<file path="config.mk">
export PLATFORM = asap7
export DESIGN_NAME = fp_wb_arbiter
export DESIGN_NICKNAME = d
export VERILOG_FILES = /design/src/rtl/fp_wb_arbiter.sv
export SDC_FILE = /design/constraint.sdc
export NUM_CORES = 1
export LEC_CHECK = 0
export BUFFER_PORTS_ARGS = -buffer_cell BUFx4_ASAP7_75t_R
export CORE_UTILIZATION = 55
export CORNER = TC
export CTS_BUF_LIST = BUFx8_ASAP7_75t_R
export CTS_CLUSTER_SIZE = 30
export DETAILED_ROUTE_END_ITERATION = 12
export PLACE_DENSITY = 0.75
export SETUP_SLACK_MARGIN = 20.0
export SYNTH_ARGS = -nofsm -noshare
export SYNTH_HDL_FRONTEND = slang
export SYNTH_SLANG_ARGS = --single-unit
</file>
<file path="constraint.sdc">
# times in ps, capacitances in fF
create_clock -name clk -period 340 [get_ports clk]
set_input_delay 34 -clock clk [delete_from_list [all_inputs] [get_ports clk]]
set_output_delay 34 -clock clk [all_outputs]
set_load 1 [all_outputs]
</file>
<file path="src/rtl/fp_wb_arbiter.sv">
// fp_wb_arbiter: write-side front end for the floating-point register file.
// Two FP producers (src0 = add/sub, src1 = mul) each push results into a
// small FIFO. A round-robin arbiter drains the FIFO heads onto the single
// registered write port of the register file, one write per cycle.
//
// Parameters:
//   DEPTH  - entries per source FIFO (power of two, >= 2)
//   DATA_W - result / register-file word width
//
// Ports:
//   clk, rst                 - clock, synchronous active-high reset
//   srcN_valid/ready         - producer handshake (ready = FIFO not full)
//   srcN_rd, srcN_data       - destination register and result
//   wr_enable/addr/data      - registered register-file write port
//   idle                     - both FIFOs empty and no write in flight
//
// Optional build macro FP_WB_STATS_EN adds saturating 16-bit counters:
//   wr_cnt0, wr_cnt1         - writes sourced from src0 / src1
//   stall_cnt                - cycles where any source is valid but not ready
module fp_wb_arbiter #(
   parameter int unsigned DEPTH  = 4,
   parameter int unsigned DATA_W = 32
) (
   input  logic              clk,
   input  logic              rst,
   input  logic              src0_valid,
   output logic              src0_ready,
   input  logic [4:0]        src0_rd,
   input  logic [DATA_W-1:0] src0_data,
   input  logic              src1_valid,
   output logic              src1_ready,
   input  logic [4:0]        src1_rd,
   input  logic [DATA_W-1:0] src1_data,
   output logic              wr_enable,
   output logic [4:0]        wr_addr,
   output logic [DATA_W-1:0] wr_data,
   output logic              idle
`ifdef FP_WB_STATS_EN
   ,
   output logic [15:0]       wr_cnt0,
   output logic [15:0]       wr_cnt1,
   output logic [15:0]       stall_cnt
`endif
);

   localparam int unsigned PTR_W = $clog2(DEPTH);
   localparam int unsigned CNT_W = PTR_W + 1;

   typedef enum logic {SRC0 = 1'b0, SRC1 = 1'b1} src_t;

   logic [1:0]        in_valid;
   logic [1:0]        in_ready;
   logic [1:0]        push;
   logic [1:0]        pop;
   logic [1:0]        not_empty;
   logic [4:0]        in_rd     [2];
   logic [DATA_W-1:0] in_data   [2];
   logic [4:0]        head_rd   [2];
   logic [DATA_W-1:0] head_data [2];
   src_t              last_grant;
   src_t              last_grant_next;

   assign in_valid   = {src1_valid, src0_valid};
   assign in_rd[0]   = src0_rd;
   assign in_rd[1]   = src1_rd;
   assign in_data[0] = src0_data;
   assign in_data[1] = src1_data;
   assign src0_ready = in_ready[0];
   assign src1_ready = in_ready[1];

   for (genvar s = 0; s < 2; s++) begin : g_fifo
      logic [4:0]        mem_rd   [DEPTH];
      logic [DATA_W-1:0] mem_data [DEPTH];
      logic [PTR_W-1:0]  wptr;
      logic [PTR_W-1:0]  rptr;
      logic [CNT_W-1:0]  count;

      // Ready depends on occupancy only: a full FIFO refuses even while popping.
      assign in_ready[s]  = (count < CNT_W'(DEPTH));
      // Writes to x0 complete the handshake but are never queued.
      assign push[s]      = in_valid[s] && in_ready[s] && (in_rd[s] != 5'd0);
      assign not_empty[s] = (count != '0);
      assign head_rd[s]   = mem_rd[rptr];
      assign head_data[s] = mem_data[rptr];

      always_ff @(posedge clk) begin
         if (push[s]) begin
            mem_rd[wptr]   <= in_rd[s];
            mem_data[wptr] <= in_data[s];
         end
      end

      // Pointers wrap naturally because DEPTH is a power of two.
      always_ff @(posedge clk) begin
         if (rst) begin
            wptr  <= '0;
            rptr  <= '0;
            count <= '0;
         end else begin
            if (push[s]) wptr <= wptr + PTR_W'(1);
            if (pop[s])  rptr <= rptr + PTR_W'(1);
            case ({push[s], pop[s]})
               2'b10:   count <= count + CNT_W'(1);
               2'b01:   count <= count - CNT_W'(1);
               default: ;
            endcase
         end
      end
   end

   always_ff @(posedge clk) begin
      if (rst) last_grant <= SRC1;
      else     last_grant <= last_grant_next;
   end

   // Round robin: on contention the source that did not win last time goes.
   always_comb begin
      pop             = '0;
      last_grant_next = last_grant;
      if (not_empty[0] && (!not_empty[1] || last_grant == SRC1)) begin
         pop[0]          = 1'b1;
         last_grant_next = SRC0;
      end else if (not_empty[1]) begin
         pop[1]          = 1'b1;
         last_grant_next = SRC1;
      end
   end

   always_ff @(posedge clk) begin
      if (rst) begin
         wr_enable <= 1'b0;
         wr_addr   <= '0;
         wr_data   <= '0;
      end else begin
         wr_enable <= |pop;
         if (pop[0]) begin
            wr_addr <= head_rd[0];
            wr_data <= head_data[0];
         end else if (pop[1]) begin
            wr_addr <= head_rd[1];
            wr_data <= head_data[1];
         end
      end
   end

   assign idle = !not_empty[0] && !not_empty[1] && !wr_enable;

`ifdef FP_WB_STATS_EN
   logic stall;

   assign stall = |(in_valid & ~in_ready);

   always_ff @(posedge clk) begin
      if (rst) begin
         wr_cnt0   <= '0;
         wr_cnt1   <= '0;
         stall_cnt <= '0;
      end else begin
         if (pop[0] && wr_cnt0 != '1)   wr_cnt0   <= wr_cnt0 + 16'd1;
         if (pop[1] && wr_cnt1 != '1)   wr_cnt1   <= wr_cnt1 + 16'd1;
         if (stall && stall_cnt != '1)  stall_cnt <= stall_cnt + 16'd1;
      end
   end
`endif

endmodule
</file>
<file path="asap7_excerpts/config.mk">
# Some lines of asap7/config.mk
# A value set with ?= is a default, which the design's own settings replace.
export DONT_USE_CELLS          = *x1p*_ASAP7* *xp*_ASAP7*
export DONT_USE_CELLS          += SDF* ICG*
export PLACE_DENSITY ?= 0.60
export MIN_ROUTING_LAYER       ?= M2
export MIN_CLK_ROUTING_LAYER   ?= M4
export MAX_ROUTING_LAYER       ?= M7
</file>
<file path="asap7_excerpts/tech.lef">
# Some lines of asap7/lef/asap7_tech_1x_201209.lef
LAYER M2
  TYPE ROUTING ;
  DIRECTION HORIZONTAL ;
  WIDTH 0.018 ;
  PITCH 0.045 0.036 ;
END M2
LAYER M3
  TYPE ROUTING ;
  DIRECTION VERTICAL ;
  PITCH 0.036 ;
  WIDTH 0.018 ;
END M3
LAYER M4
  TYPE ROUTING ;
  DIRECTION HORIZONTAL ;
  PITCH 0.048 ;
  WIDTH 0.024 ;
END M4
LAYER M5
  TYPE ROUTING ;
  DIRECTION VERTICAL ;
  PITCH 0.048 ;
  WIDTH 0.024 ;
END M5
LAYER M6
  TYPE ROUTING ;
  DIRECTION HORIZONTAL ;
  PITCH 0.064 ;
  WIDTH 0.032 ;
END M6
LAYER M7
  TYPE ROUTING ;
  DIRECTION VERTICAL ;
  PITCH 0.064 ;
  WIDTH 0.032 ;
  TYPE ROUTING ;
  DIRECTION VERTICAL ;
END M7
# Some lines of asap7/lef/asap7sc7p5t_28_R_1x_220121a.lef
SITE asap7sc7p5t
  CLASS CORE ;
  SIZE 0.054 BY 0.270 ;
END asap7sc7p5t
</file>
<file path="asap7_excerpts/setRC.tcl">
# Some lines of asap7/setRC.tcl
# Resistance in kohm and capacitance in fF, per um of wire. Final timing uses extracted values instead.
set_layer_rc -layer M2 -resistance 4.62311E-02 -capacitance 1.84542E-01
set_layer_rc -layer M3 -resistance 3.63251E-02 -capacitance 1.53955E-01
set_layer_rc -layer M4 -resistance 2.03083E-02 -capacitance 1.89434E-01
set_layer_rc -layer M5 -resistance 1.93005E-02 -capacitance 1.71593E-01
set_layer_rc -layer M6 -resistance 1.18619E-02 -capacitance 1.76146E-01
set_layer_rc -layer M7 -resistance 1.25311E-02 -capacitance 1.47030E-01
set_wire_rc -signal -resistance 3.23151E-02 -capacitance 1.73323E-01
set_wire_rc -clock -resistance 5.13971E-02 -capacitance 1.44549E-01
</file>
<file path="asap7_excerpts/cells.lib">
/* An excerpt, not the whole library; the values are those that the flow read. Cells: for some kinds
   of gate, the type with the most total area after synthesis of run 1. Some cells of the worst
   setup path after synthesis of run 1 are included. Delay tables are given for some arcs of that
   path, cut to the rows and columns near its slews and loads. Of an arc's conditions, only those
   that set its delay on the path are kept. Units and nominal conditions, the same in each file, are
   given once. Other cells, attributes and tables are omitted. */
/* asap7/lib/NLDM/asap7sc7p5t_AO_RVT_TT_nldm_211120.lib.gz */
library (asap7sc7p5t_AO_RVT_TT_nldm_211120) {
  delay_model : table_lookup;
  capacitive_load_unit (1,ff);
  leakage_power_unit : "1pW";
  time_unit : "1ps";
  voltage_unit : "1V";
  input_threshold_pct_fall : 50;
  input_threshold_pct_rise : 50;
  nom_temperature : 25;
  nom_voltage : 0.7;
  output_threshold_pct_fall : 50;
  output_threshold_pct_rise : 50;
  slew_lower_threshold_pct_fall : 10;
  slew_lower_threshold_pct_rise : 10;
  slew_upper_threshold_pct_fall : 90;
  slew_upper_threshold_pct_rise : 90;
  operating_conditions (PVT_0P7V_25C) {
    process : 1;
    temperature : 25;
    voltage : 0.7;
  }
  lu_table_template (delay_template_7x7_x1) {
    variable_1 : input_net_transition;
    variable_2 : total_output_net_capacitance;
  }
  cell (AO21x1_ASAP7_75t_R) {
    area : 0.08748;
    pin (Y) {
      direction : output;
      function : "(A1 * A2) + (B)";
      timing () {
        related_pin : "B";
        timing_sense : positive_unate;
        timing_type : combinational;
        when : "(!A1 * A2)";
        cell_rise (delay_template_7x7_x1) {
          index_1 ("20, 40");
          index_2 ("2.88, 5.76, 11.52, 23.04");
          values ( \
            "27.4473, 38.9215, 61.6826, 107.088", \
            "31.7062, 43.225, 65.9805, 111.4" \
          );
        }
      }
    }
    pin (A1) {
      direction : input;
      capacitance : 0.556025;
    }
    pin (A2) {
      direction : input;
      capacitance : 0.57002;
    }
    pin (B) {
      direction : input;
      capacitance : 0.570737;
    }
  }
  cell (AO21x2_ASAP7_75t_R) {
    area : 0.10206;
    leakage_power () {
      value : 173.034;
    }
    pin (Y) {
      direction : output;
      function : "(A1 * A2) + (B)";
    }
    pin (A1) {
      direction : input;
      capacitance : 0.556339;
    }
    pin (A2) {
      direction : input;
      capacitance : 0.5718;
    }
    pin (B) {
      direction : input;
      capacitance : 0.572446;
    }
  }
}
/* asap7/lib/NLDM/asap7sc7p5t_INVBUF_RVT_TT_nldm_220122.lib.gz */
library (asap7sc7p5t_INVBUF_RVT_TT_nldm_211120) {
  lu_table_template (delay_template_7x7_x1) {
    variable_1 : input_net_transition;
    variable_2 : total_output_net_capacitance;
  }
  cell (BUFx2_ASAP7_75t_R) {
    area : 0.0729;
    pin (Y) {
      direction : output;
      function : "A";
      timing () {
        related_pin : "A";
        timing_sense : positive_unate;
        timing_type : combinational;
        cell_rise (delay_template_7x7_x1) {
          index_1 ("10, 20, 40");
          index_2 ("1.44, 2.88, 5.76");
          values ( \
            "18.9382, 22.2233, 28.3809", \
            "22.2077, 25.515, 31.5351", \
            "27.6291, 31.04, 37.1229" \
          );
        }
      }
    }
    pin (A) {
      direction : input;
      capacitance : 0.534279;
    }
  }
  cell (BUFx6f_ASAP7_75t_R) {
    area : 0.1458;
    pin (Y) {
      direction : output;
      function : "A";
      timing () {
        related_pin : "A";
        timing_sense : positive_unate;
        timing_type : combinational;
        cell_rise (delay_template_7x7_x1) {
          index_1 ("20, 40, 80");
          index_2 ("5.76, 11.52");
          values ( \
            "22.1322, 26.3731", \
            "27.1907, 31.4782", \
            "34.1041, 38.4662" \
          );
        }
      }
    }
    pin (A) {
      direction : input;
      capacitance : 1.20287;
    }
  }
}
/* asap7/lib/NLDM/asap7sc7p5t_OA_RVT_TT_nldm_211120.lib.gz */
library (asap7sc7p5t_OA_RVT_TT_nldm_211120) {
  lu_table_template (delay_template_7x7_x1) {
    variable_1 : input_net_transition;
    variable_2 : total_output_net_capacitance;
  }
  cell (OA211x2_ASAP7_75t_R) {
    area : 0.11664;
    leakage_power () {
      value : 158.446;
    }
    pin (Y) {
      direction : output;
      function : "(A1 * B * C) + (A2 * B * C)";
    }
    pin (A1) {
      direction : input;
      capacitance : 0.488092;
    }
    pin (A2) {
      direction : input;
      capacitance : 0.516908;
    }
    pin (B) {
      direction : input;
      capacitance : 0.393812;
    }
    pin (C) {
      direction : input;
      capacitance : 0.404454;
    }
  }
  cell (OA21x2_ASAP7_75t_R) {
    area : 0.10206;
    pin (Y) {
      direction : output;
      function : "(A1 * B) + (A2 * B)";
      timing () {
        related_pin : "A2";
        timing_sense : positive_unate;
        timing_type : combinational;
        cell_rise (delay_template_7x7_x1) {
          index_1 ("5, 10, 20, 40");
          index_2 ("1.44, 2.88");
          values ( \
            "20.4887, 24.1613", \
            "21.9589, 25.6327", \
            "25.0815, 28.7889", \
            "30.4579, 34.2161" \
          );
        }
      }
    }
    pin (A1) {
      direction : input;
      capacitance : 0.554684;
    }
    pin (A2) {
      direction : input;
      capacitance : 0.584891;
    }
    pin (B) {
      direction : input;
      capacitance : 0.572654;
    }
  }
}
/* asap7/lib/NLDM/asap7sc7p5t_SEQ_RVT_TT_nldm_220123.lib */
library (asap7sc7p5t_SEQ_RVT_TT_nldm_220123) {
  lu_table_template (delay_template_7x7) {
    variable_1 : input_net_transition;
    variable_2 : total_output_net_capacitance;
  }
  cell (DFFHQNx1_ASAP7_75t_R) {
    area : 0.2916;
    leakage_power () {
      value : 229.737;
    }
    pin (QN) {
      direction : output;
      function : "IQN";
      timing () {
        related_pin : "CLK";
        timing_sense : non_unate;
        timing_type : rising_edge;
        cell_rise (delay_template_7x7) {
          index_1 ("5, 10");
          index_2 ("1.44, 2.88, 5.76");
          values ( \
            "51.7585, 59.6949, 73.0025", \
            "53.4897, 61.4278, 74.7336" \
          );
        }
      }
    }
    pin (CLK) {
      direction : input;
      capacitance : 0.474736;
    }
    pin (D) {
      direction : input;
      capacitance : 0.558822;
    }
    ff (IQN,IQNN) {
      clocked_on : "CLK";
      next_state : "!D";
    }
  }
}
/* asap7/lib/NLDM/asap7sc7p5t_SIMPLE_RVT_TT_nldm_211120.lib.gz */
library (asap7sc7p5t_SIMPLE_RVT_TT_nldm_211120) {
  lu_table_template (delay_template_7x7_x1) {
    variable_1 : input_net_transition;
    variable_2 : total_output_net_capacitance;
  }
  cell (AND3x1_ASAP7_75t_R) {
    area : 0.08748;
    pin (Y) {
      direction : output;
      function : "(A * B * C)";
      timing () {
        related_pin : "B";
        timing_sense : positive_unate;
        timing_type : combinational;
        cell_rise (delay_template_7x7_x1) {
          index_1 ("5, 10");
          index_2 ("0.72, 1.44");
          values ( \
            "22.9573, 26.7061", \
            "24.1001, 27.8392" \
          );
        }
      }
    }
    pin (A) {
      direction : input;
      capacitance : 0.589755;
    }
    pin (B) {
      direction : input;
      capacitance : 0.553015;
    }
    pin (C) {
      direction : input;
      capacitance : 0.55229;
    }
  }
  cell (NAND2x1_ASAP7_75t_R) {
    area : 0.08748;
    leakage_power () {
      value : 91.2355;
    }
    pin (Y) {
      direction : output;
      function : "(!A) + (!B)";
    }
    pin (A) {
      direction : input;
      capacitance : 0.990183;
    }
    pin (B) {
      direction : input;
      capacitance : 0.990331;
    }
  }
  cell (NOR2x1_ASAP7_75t_R) {
    area : 0.08748;
    leakage_power () {
      value : 82.0628;
    }
    pin (Y) {
      direction : output;
      function : "(!A * !B)";
    }
    pin (A) {
      direction : input;
      capacitance : 1.00136;
    }
    pin (B) {
      direction : input;
      capacitance : 1.01718;
    }
  }
  cell (OR3x1_ASAP7_75t_R) {
    area : 0.08748;
    pin (Y) {
      direction : output;
      function : "(A) + (B) + (C)";
      timing () {
        related_pin : "A";
        timing_sense : positive_unate;
        timing_type : combinational;
        cell_rise (delay_template_7x7_x1) {
          index_1 ("10, 20, 40");
          index_2 ("0.72, 1.44");
          values ( \
            "14.9804, 18.0349", \
            "17.8554, 20.9173", \
            "21.6362, 24.7738" \
          );
        }
      }
    }
    pin (A) {
      direction : input;
      capacitance : 0.591509;
    }
    pin (B) {
      direction : input;
      capacitance : 0.553062;
    }
    pin (C) {
      direction : input;
      capacitance : 0.553348;
    }
  }
}
</file>
# Cells and area after synthesis of run 1, for the excerpt's cell types
[synth_cells_by_type] cell="DFFHQNx1" count=353 total_area_um2=102.935
[synth_cells_by_type] cell="NOR2x1" count=298 total_area_um2=26.069
[synth_cells_by_type] cell="AO21x2" count=220 total_area_um2=22.453
[synth_cells_by_type] cell="OA211x2" count=148 total_area_um2=17.263
[synth_cells_by_type] cell="NAND2x1" count=152 total_area_um2=13.297
[synth_cells_by_type] cell="AND3x1" count=84 total_area_um2=7.348
[synth_cells_by_type] cell="AO21x1" count=82 total_area_um2=7.173
[synth_cells_by_type] cell="OR3x1" count=80 total_area_um2=6.998
[synth_cells_by_type] cell="BUFx2" count=73 total_area_um2=5.322
[synth_cells_by_type] cell="OA21x2" count=42 total_area_um2=4.287
[synth_cells_by_type] cell="BUFx6f" count=16 total_area_um2=2.333
[synth_cells_by_type] cell="types not in the excerpt (13)" count=288 total_area_um2=21.928
[synth_cells_by_type] cell="all cells" count=1836 total_area_um2=237.406

# Cell delays on the worst setup path before layout of run 1
# Ideal clock, no wire load.
[synth_path_start] kind="flip-flop to flip-flop" launch_clk_at_ps=0.0
[synth_path_arcs] cell="DFFHQNx1" arc="CLK -> QN" edges="rise -> rise" in_slew_ps=0.0 load_cap_fF=4.59 cell_delay_ps=65.9
[synth_path_arcs] cell="AND3x1" arc="A -> Y" edges="rise -> rise" in_slew_ps=51.2 load_cap_fF=0.53 cell_delay_ps=31.8
[synth_path_arcs] cell="BUFx2" arc="A -> Y" edges="rise -> rise" in_slew_ps=12.3 load_cap_fF=4.87 cell_delay_ps=27.2
[synth_path_arcs] cell="AO21x1" arc="B -> Y" edges="rise -> rise" in_slew_ps=25.2 load_cap_fF=5.87 cell_delay_ps=40.5
[synth_path_arcs] cell="BUFx6f" arc="A -> Y" edges="rise -> rise" in_slew_ps=55.0 load_cap_fF=6.23 cell_delay_ps=30.1
[synth_path_arcs] cell="OR3x1" arc="A -> Y" edges="rise -> rise" in_slew_ps=14.9 load_cap_fF=0.55 cell_delay_ps=15.7
[synth_path_arcs] cell="AND3x1" arc="B -> Y" edges="rise -> rise" in_slew_ps=8.5 load_cap_fF=0.58 cell_delay_ps=23.1
[synth_path_arcs] cell="OA21x2" arc="A2 -> Y" edges="rise -> rise" in_slew_ps=12.1 load_cap_fF=0.56 cell_delay_ps=20.4
[synth_path_end] arrival_ps=254.6 required_ps=322.0 slack_ps=67.5

==> results of run 1 <==
==> logic make-up (layout without fill, tap and decap cells) <==
family | after synthesis | after routing | synth area share [%]
AND/OR/NAND/NOR | 638 | 638 | 23.78
AO/OA/AOI/OAI | 497 | 497 | 21.80
flip-flops | 353 | 353 | 43.36
buffers and inverters | 340 | 601 | 10.52
XOR/XNOR | 8 | 8 | 0.5404
==> power groups by stage <==
stage,combinational [W],sequential (W),clock (W)
after detailed placement,0.00239,0.00249,0
after global routing,0.00257,0.00248,0.000959
after global placement,0.00237,0.00248,0
after CTS,0.00243,0.00245,0.000917
after floorplan,0.00214,0.00245,0
final,0.00245,0.00245,0.000910
==> per-stage QoR <==
stage | cell area, um2 | power [W] | util, %
after floorplan | 237.4 | 0.004589 | -
after global placement | 242.7 | 0.004846 | 57.04
after detailed placement | 242.7 | 0.004871 | 57.04
after CTS | 263.8 | 0.005799 | 62.00
after global routing | 264.7 | 0.006003 | 62.21
final | 264.7 | 0.005806 | 62.21
==> cell usage in the layout (no fill, tap or decap), types with 3 or more instances in the layout <==
cell	synthesis	final
BUFx4	0	118
XNOR2x2	8	8
AND2x2	6	6
OA21x2	42	42
OR3x1	80	80
AOI21x1	4	4
BUFx3	25	19
BUFx8	0	47
AO21x1	82	82
BUFx2	73	165
INVx2	0	3
INVx1	202	224
OA211x2	148	148
NAND3x1	3	3
DFFHQNx1	353	350
BUFx6f	16	22
AND3x1	84	82
AND3x4	2	3
AND3x2	8	9
AO21x2	220	220
NOR2x1	298	298
NAND2x1	152	152
==> area by class of cell <==
class                   instances  area (um2)  share of cell area [%]
clock buffers                  47       8.223                   3.107
clock inverters                26       1.210                  0.4572
inverters                     202       8.835                   3.338
multi-input cells            1143       109.6                   41.42
flip-flops and latches        353       103.0                   38.92
well taps                     152       4.432                   1.675
repair buffers                326       29.35                   11.09
==> critical path, stage by stage (launching register included) <==
cell      delay, ps
DFFHQNx1         55
BUFx3            22
AND3x2           37
BUFx6f           25
AND3x1           25
BUFx4            24
==> cells in the mapped netlist, types with 3 or more instances <==
| cell type | n | share of area [%] |
|---|---|---|
| AOI21x1 | 4 | 0.20 |
| NOR2x1 | 298 | 11 |
| AND3x1 | 84 | 3.1 |
| BUFx3 | 25 | 0.92 |
| XNOR2x2 | 8 | 0.54 |
| BUFx6f | 16 | 0.98 |
| BUFx2 | 73 | 2.2 |
| AO21x2 | 220 | 9.5 |
| OA21x2 | 42 | 1.8 |
| NAND3x1 | 3 | 0.20 |
| BUFx12f | 24 | 2.7 |
| AND3x2 | 8 | 0.34 |
| AND2x2 | 6 | 0.22 |
| INVx1 | 202 | 3.7 |
| NAND2x1 | 152 | 5.6 |
| OR3x1 | 80 | 2.9 |
| OA211x2 | 148 | 7.3 |
| AO21x1 | 82 | 3.0 |
| DFFHQNx1 | 353 | 43 |
==> sequential cells by signal, summed over array words and instances (netlist names), named ones only <==
| register | cells |
|---|---|
| g_fifo.rptr | 4 |
| g_fifo.mem_rd | 40 |
| g_fifo.mem_data | 256 |
| last_grant | 1 |
| wr_enable | 1 |
| g_fifo.wptr | 4 |
| g_fifo.count | 6 |
| wr_data | 32 |
| wr_addr | 5 |
==> what timing repair did <==
item	in CTS	in global routing
cloned	0	1
hold endpoints to repair	304	23
resized for setup	6	3
setup buffers	3	0
setup endpoints to repair	1	1
hold buffers	155	9
==> worst paths after layout <==
kind | to
worst min register to register | register
worst min-delay path | g_fifo[0].mem_data[1][29]
worst max register to register | wr_data[6]
worst max-delay path | idle
==> layer usage <==
| metal | track usage, % | wire, um | up-vias |
|---|---|---|---|
| M1 | - | - | 6489 |
| M2 | 27.04 | 1928 | 8590 |
| M3 | 19.72 | 2042 | 786 |
| M4 | 2.152 | 409 | 135 |
| M5 | 2.485 | 141 | 0 |
| M6 | 0 | 0 | 0 |
| M7 | 0 | 0 | - |
==> impl_metrics.tcl, run 1 <==
set metrics [dict create \
    drt_iter0_markers 458 \
    io_pins 119 \
    combPwrFrac_pct 42.2 \
    synth-seq-cells 353 \
    worstSetupPathType "reg2out" \
    wl_um 4521 \
    vias 16000 \
    drc 0 \
    nets 2146 \
    die_w_um 22.78 \
    whs_ps 16.70 \
    n_fill_cell 2205 \
    ir_drop_mv 7.016 \
    yosysUniqueCellTypes 24 \
    ctsHtreeMaxLevel 2 \
    power_density_mw_per_mm2 21930 \
    critPathLaunch "g_fifo[1].count[2]" \
    clk_pin_slew_ps 18 \
    synth_nets 1914 \
    final.setup_skew_ps 6.767 \
    drive_gt1_share_pct 39.01 \
    synthToLayoutAreaGrowth_pct 11.49 \
    grt_start_max_net_pins 85 \
    start_util_pct 55.79 \
    rsz0062_at_grt "false" \
    worst-r2r-cell-count 5 \
    detail_route.wl_per_cell_um 2.010 \
    firstDrtPassIters 4 \
    maxCapViolations 0 \
    p_switching_w 0.001837 \
    die-area_um2 518.7 \
    cp_data_required_time_ps 306 \
    finalHoldViolations 0 \
    worstHoldPathType "in2reg" \
    coreArea_um2 425.5 \
    crit_arrival_ps 273 \
    p_leak_nw 224.2 \
    place_inst 2008 \
    pre_cts_ws_ps 43.65 \
    finalCritPeriodShare_pct 90.37 \
    num_antenna_cells 0 \
    relSlewSlack_pct 51.46 \
    crit_fanout 10 \
    syn_avg_cell_area_um2 0.1293 \
    sw_frac_of_total_pct 31.63 \
    ys.flop_type "DFFHQNx1" \
    synthCells 1836 \
    slew_viol_final 0 \
    netlist_area_um2 237.4 \
    clkPwrFrac_pct 15.7 \
    grt.total_usage_pct 10.48 \
    intPower_w 0.003969 \
    grt_pass1_wl_um 7163 \
    end_kind "output pin" \
    cts_tree "done" \
    ant_nets 0 \
    root_buffer "BUFx8" \
    cts_buffers 42 \
    startpoint_type "register" \
    clk_path_buf_depth 3 \
    max_freq_mhz 3255 \
    seq_power_share_pct 42.1 \
    io_buffers 118 \
    min_from "src0_data[29]" \
    clk_latency_ps 86 \
    grt_pass1_vias 14740 \
    rrSetupSlack_ps 39 \
    period_needed_ps 307.2 \
    globalRoute.totalOverflow 0 \
    num_rows 76 \
    stdcell_count 2249 \
    ys_seq_area_share_pct 43.36 \
    setup_viol 0 \
    place_congestion 0.5618 \
    yosys_warnings 1 \
    worstMarginPinSlew_ps 155.3 \
    die_h_um 22.78 \
    async_reset_ff_share_pct 0 \
    cts.sinks 353 \
    post-dp-hpwl_um 2843 \
    setup_slack_ps 32.75 \
    vias_per_cell 7.114 \
    setup_tns_ps 0 \
    holdPathStages 4 \
    status "completed" \
]
No activity file was read; power rests on OpenSTA's default activity.
==> inputs of run 2 (changes only) <==
--- a/config.mk
+++ b/config.mk
@@ -8,10 +8,10 @@
 export BUFFER_PORTS_ARGS = -buffer_cell BUFx4_ASAP7_75t_R
 export CORE_UTILIZATION = 55
 export CORNER = TC
-export CTS_BUF_LIST = BUFx8_ASAP7_75t_R
+export CTS_BUF_LIST = BUFx4_ASAP7_75t_R BUFx8_ASAP7_75t_R
 export CTS_CLUSTER_SIZE = 30
 export DETAILED_ROUTE_END_ITERATION = 12
-export PLACE_DENSITY = 0.75
+export PLACE_DENSITY = 0.76
 export SETUP_SLACK_MARGIN = 20.0
 export SYNTH_ARGS = -nofsm -noshare
 export SYNTH_HDL_FRONTEND = slang
==> impl_metrics.tcl, run 2 (synthesis gave the netlist of run 1 again) <==
set metrics [dict create \
    die_h_um 22.78 \
    top_regs "g_fifo.mem_data (256), g_fifo.mem_rd (40), wr_data (32)" \
    final.setup_skew_ps 9.549 \
    max_freq_mhz 3257 \
    ir_drop_mv 7.118 \
    p_leak_nw 234.0 \
    startpoint_type "register" \
    cp_data_required_time_ps 436 \
    crit_arrival_ps 403 \
    clk_pin_slew_ps 17 \
    status "completed" \
    globalRoute.totalOverflow 0 \
    grt_pass1_vias 14780 \
    coreArea_um2 425.5 \
    layout_commonest_cell "DFFHQNx1" \
    worstSetupPathType "reg2reg" \
    worstMarginPinSlew_ps 156.4 \
    io_pins 119 \
    clk_latency_ps 102 \
    ant_nets 0 \
    ctsHtreeMaxLevel 2 \
    period_needed_ps 307.1 \
    power_density_mw_per_mm2 22010 \
    io_buffers 118 \
    die_w_um 22.78 \
    cts.sinks 353 \
    drt_iter0_markers 376 \
    final_cell_area_um2 274.3 \
    finalCritPeriodShare_pct 90.31 \
    relSlewSlack_pct 51.13 \
    vias 16460 \
    maxCapViolations 0 \
    wl_um 4594 \
    wl_m3_um 2144 \
    firstDrtPassIters 4 \
    wl_m2_um 1923 \
    finalHoldViolations 0 \
    cts_tree "done" \
    drc 0 \
    rsz0062_at_grt "false" \
    largest_reg_flops 256 \
    start_util_pct 55.79 \
    setup_tns_ps 0 \
    crit_fanout 36 \
    worstHoldPathType "in2reg" \
    num_rows 76 \
    post-dp-hpwl_um 2854 \
    end_kind "register" \
    place_congestion 0.5577 \
    clk_path_buf_depth 3 \
    die-area_um2 518.7 \
    slew_viol_final 0 \
    regMostFlops "g_fifo.mem_data" \
    nets 2254 \
    ff_latch_area_um2 103.0 \
    setup_viol 0 \
    vias_per_cell 6.975 \
    dpl_cell_area_um2 242.3 \
    detail_route.wl_per_cell_um 1.947 \
    num_antenna_cells 0 \
    grt.total_usage_pct 10.64 \
    root_buffer "BUFx4" \
    synthToLayoutAreaGrowth_pct 15.53 \
    grt_start_max_net_pins 81 \
    multi_input_area_um2 109.7 \
    drive_gt1_share_pct 43.00 \
    n_fill_cell 2250 \
    final_cell_mix "DFFHQNx1 (351), NOR2x1 (298), BUFx2 (267)" \
    cts_buffers 42 \
    dr_wl_m4_um 413 \
    grt_pass1_wl_um 7225 \
]
==> run 2: changes by cell type in the layout (fill, tap and decap cells not counted), moves of 3 or more <==
| cell | previous run | this run |
|---|---|---|
| BUFx2 | 165 | 267 |
| BUFx3 | 19 | 28 |
| BUFx4 | 118 | 142 |
| BUFx6f | 22 | 17 |
| BUFx8 | 47 | 50 |
| INVx1 | 224 | 202 |
==> run 2: through the flow <==
step	power [W]	hold slack (ps)	util (%)	setup WS, ps	instances
floorplan	0.004589	42.20	-	67.48	1836
global placement	0.004836	64.76	56.94	32.53	2008
detailed placement	0.004862	65.86	56.94	27.62	2008
CTS	0.006012	0.01818	63.65	21.29	2315
global route	0.006233	0.3134	64.46	21.31	2359
finish	0.006037	5.650	64.46	32.95	2359
==> run 2: area by class of cell <==
| cell class | count | share of cell area (%) |
|---|---|---|
| clock buffers | 72 | 4.008 |
| flip-flops and latches | 353 | 37.55 |
| well taps | 152 | 1.616 |
| multi-input cells | 1143 | 40.01 |
| clock inverters | 3 | 0.06910 |
| inverters | 202 | 3.221 |
| repair buffers | 434 | 13.53 |
==> run 2: worst paths after layout <==
kind                      start                   endpoint  slack, ps  cells past startpoint
max          g_fifo[1].count[2]  g_fifo[1].mem_data[1][15]         33                      7
min                  src0_valid          g_fifo[0].wptr[1]          6                      5
max reg2reg  g_fifo[1].count[2]  g_fifo[1].mem_data[1][15]         33                      7
min reg2reg   g_fifo[0].rptr[0]                   register         69                      2
==> run 2: layer usage <==
| metal | GRT usage, % | vias to the layer above | part of all wire (%) |
|---|---|---|---|
| M7 | 0 | - | 0 |
| M6 | 0 | 0 | 0 |
| M5 | 2.069 | 0 | 2.4 |
| M4 | 2.582 | 129 | 9.0 |
| M3 | 20.56 | 765 | 47 |
| M2 | 26.82 | 8854 | 42 |
| M1 | - | 6707 | - |
==> run 2: timing repair <==
action / in CTS / in global routing
cloned: 2 / 0
setup buffers: 5 / 2
endpoints found under the setup margin: 1 / 1
resized for setup: 12 / 3
endpoints found under the hold margin: 308 / 116
pin swaps: 0 / 1
hold buffers: 225 / 42
==> run 2: worst max-delay path: stages (launching register included) <==
cell and delay [ps]:
DFFHQNx1 57, BUFx3 26, AND3x2 41, AND3x2 53
BUFx6f 40, NOR2x1 20, AO21x2 27, BUFx2 19
==> run 2: power by group <==
part | leakage (nW) | switching [W] | internal [W] | total, W
clock network | 14.7 | 0.000427 | 0.000609 | 0.00104
registers | 81.0 | 0.000339 | 0.00210 | 0.00244
logic | 138 | 0.00110 | 0.00146 | 0.00256
total | 234 | 0.00187 | 0.00417 | 0.00604
==> inputs of run 3 (changes only) <==
--- a/config.mk
+++ b/config.mk
@@ -11,6 +11,7 @@
 export CTS_BUF_LIST = BUFx4_ASAP7_75t_R BUFx8_ASAP7_75t_R
 export CTS_CLUSTER_SIZE = 30
 export DETAILED_ROUTE_END_ITERATION = 12
+export MAX_ROUTING_LAYER = M5
 export PLACE_DENSITY = 0.76
 export SETUP_SLACK_MARGIN = 20.0
 export SYNTH_ARGS = -nofsm -noshare
==> impl_metrics.tcl, run 3 (synthesis gave the netlist of run 1 again) <==
set metrics [dict create \
    cts_tree "done" \
    firstDrtPassIters 4 \
    coreArea_um2 425.5 \
    ant_nets 0 \
    worst-r2r-cell-count 5 \
    place_inst 2008 \
    worstMarginPinSlew_ps 184.9 \
    cp_data_required_time_ps 433 \
    p_leak_nw 234.5 \
    wl_um 4613 \
    num_antenna_cells 0 \
    clk_latency_ps 101 \
    stdcell_count 2372 \
    pre_cts_ws_ps 27.62 \
    grt_pass1_vias 14910 \
    maxCapViolations 0 \
    globalRoute.totalOverflow 0 \
    die_h_um 22.78 \
    worstSetupPathType "reg2reg" \
    top_regs "g_fifo.mem_data (256), g_fifo.mem_rd (40), wr_data (32)" \
    clk_path_buf_depth 3 \
    wl_m2_um 1975 \
    holdPathStages 5 \
    place_congestion 0.6120 \
    grt.total_usage_pct 13.93 \
    crit_fanout 68 \
    clk_pin_slew_ps 17 \
    status "completed" \
    die_w_um 22.78 \
    relSlewSlack_pct 42.22 \
    post-dp-hpwl_um 2837 \
    r2r_end "wr_data[2]" \
    end_kind "register" \
    min_to "g_fifo[0].wptr[1]" \
    detail_route.wl_per_cell_um 1.945 \
    finalHoldViolations 0 \
    n_fill_cell 2242 \
    max_freq_mhz 3136 \
    grt_pass1_wl_um 7295 \
    io_buffers 118 \
    num_rows 76 \
    ir_drop_mv 8.153 \
    period_needed_ps 318.8 \
    setup_slack_ps 21.17 \
    vias 16470 \
    cts_buffers 43 \
    worstHoldPathType "in2reg" \
    dr_wl_m4_um 356 \
    cts.sinks 353 \
    drt_iter0_markers 400 \
    io_pins 119 \
    regMostFlops "g_fifo.mem_data" \
    min_from "src0_valid" \
    rrSetupSlack_ps 21 \
    setup_tns_ps 0 \
    final.setup_skew_ps 8.792 \
    root_buffer "BUFx4" \
    finalCritPeriodShare_pct 93.77 \
    die-area_um2 518.7 \
    layout_commonest_cell "DFFHQNx1" \
    start_util_pct 55.79 \
    ctsHtreeMaxLevel 2 \
    synthToLayoutAreaGrowth_pct 15.81 \
    slew_viol_final 0 \
    largest_reg_flops 256 \
    setup_viol 0 \
    drc 0 \
    power_density_mw_per_mm2 21970 \
    wl_m3_um 2144 \
    drive_gt1_share_pct 43.33 \
    startpoint_type "register" \
    rsz0062_at_grt "false" \
    final_core_util_pct 64.61 \
    nets 2264 \
    vias_per_cell 6.944 \
    final_cell_mix "DFFHQNx1 (351), NOR2x1 (298), BUFx2 (277)" \
    crit_arrival_ps 412 \
    grt_start_max_net_pins 81 \
]
run 3: cell types whose count changed in the layout (fill, tap and decap cells not counted):
| cell | change |
|---|---|
| INVx3 | +2 |
| INVx2 | +4 |
| BUFx6f | +1 |
| BUFx3 | -2 |
| BUFx2 | +10 |
| BUFx8 | -3 |
| BUFx4 | +1 |
run 3: routing by layer:
| metal | up-vias | share of wire (%) | global-route usage (%) |
|---|---|---|---|
| M7 | - | 0 | - |
| M6 | 0 | 0 | - |
| M5 | 0 | 3.0 | 2.579 |
| M4 | 132 | 7.7 | 2.061 |
| M3 | 734 | 46 | 20.66 |
| M2 | 8875 | 43 | 27.04 |
| M1 | 6730 | - | - |
run 3: cell type report:
type	instances	area [um2]	area share, %
clock buffer	70	10.57	3.845
clock inverter	9	0.5686	0.2068
inverter	202	8.835	3.214
multi-input combinational	1143	109.7	39.91
sequential	353	103.0	37.46
tap	152	4.432	1.612
timing repair buffer	443	37.81	13.75
run 3: stage by stage:
stage	hold WS [ps]	power [W]	area (um2)
after floorplan	42.20	0.004589	237.4
after global placement	64.42	0.004837	242.3
after detailed placement	65.11	0.004862	242.3
after CTS	0.09488	0.006017	272.1
after global routing	0.01373	0.006235	274.9
final	7.838	0.006041	274.9
run 3: worst max-delay path by stage:
stage | startpoint | endpoint | slack [ps] | cells past startpoint
after detailed placement | g_fifo[0].count[1] | wr_data[21] | 28 | 6
final | register | wr_data[2] | 21 | 5
after CTS | g_fifo[1].count[0] | idle | 24 | 4
after global placement | g_fifo[0].count[1] | wr_data[26] | 33 | 6
after global routing | g_fifo[0].count[0] | idle | 21 | 4
after floorplan | g_fifo[0].count[2] | wr_data[25] | 67 | 7
run 3: repair_timing:
| item | 4_1_cts | 5_1_grt |
|---|---|---|
| pin swaps | 0 | 1 |
| gates cloned | 2 | 0 |
| hold buffers | 241 | 36 |
| setup buffers | 5 | 1 |
| endpoints found under the hold margin | 308 | 113 |
| setup endpoints to repair | 1 | 1 |
| gates resized for setup | 13 | 2 |
run 3: report_power, final:
group          internal (W)  total, W  switching, W
registers           0.00210   0.00244      0.000340
logic               0.00147   0.00258       0.00111
clock network      0.000590   0.00103      0.000436
total               0.00416   0.00604       0.00188
run 3: worst max-delay path: stages (launching register included):
cell and delay (ps):
DFFHQNx3 76, BUFx6f 37, OA211x2 68, OR3x1 36, AND3x1 20, OA21x2 24
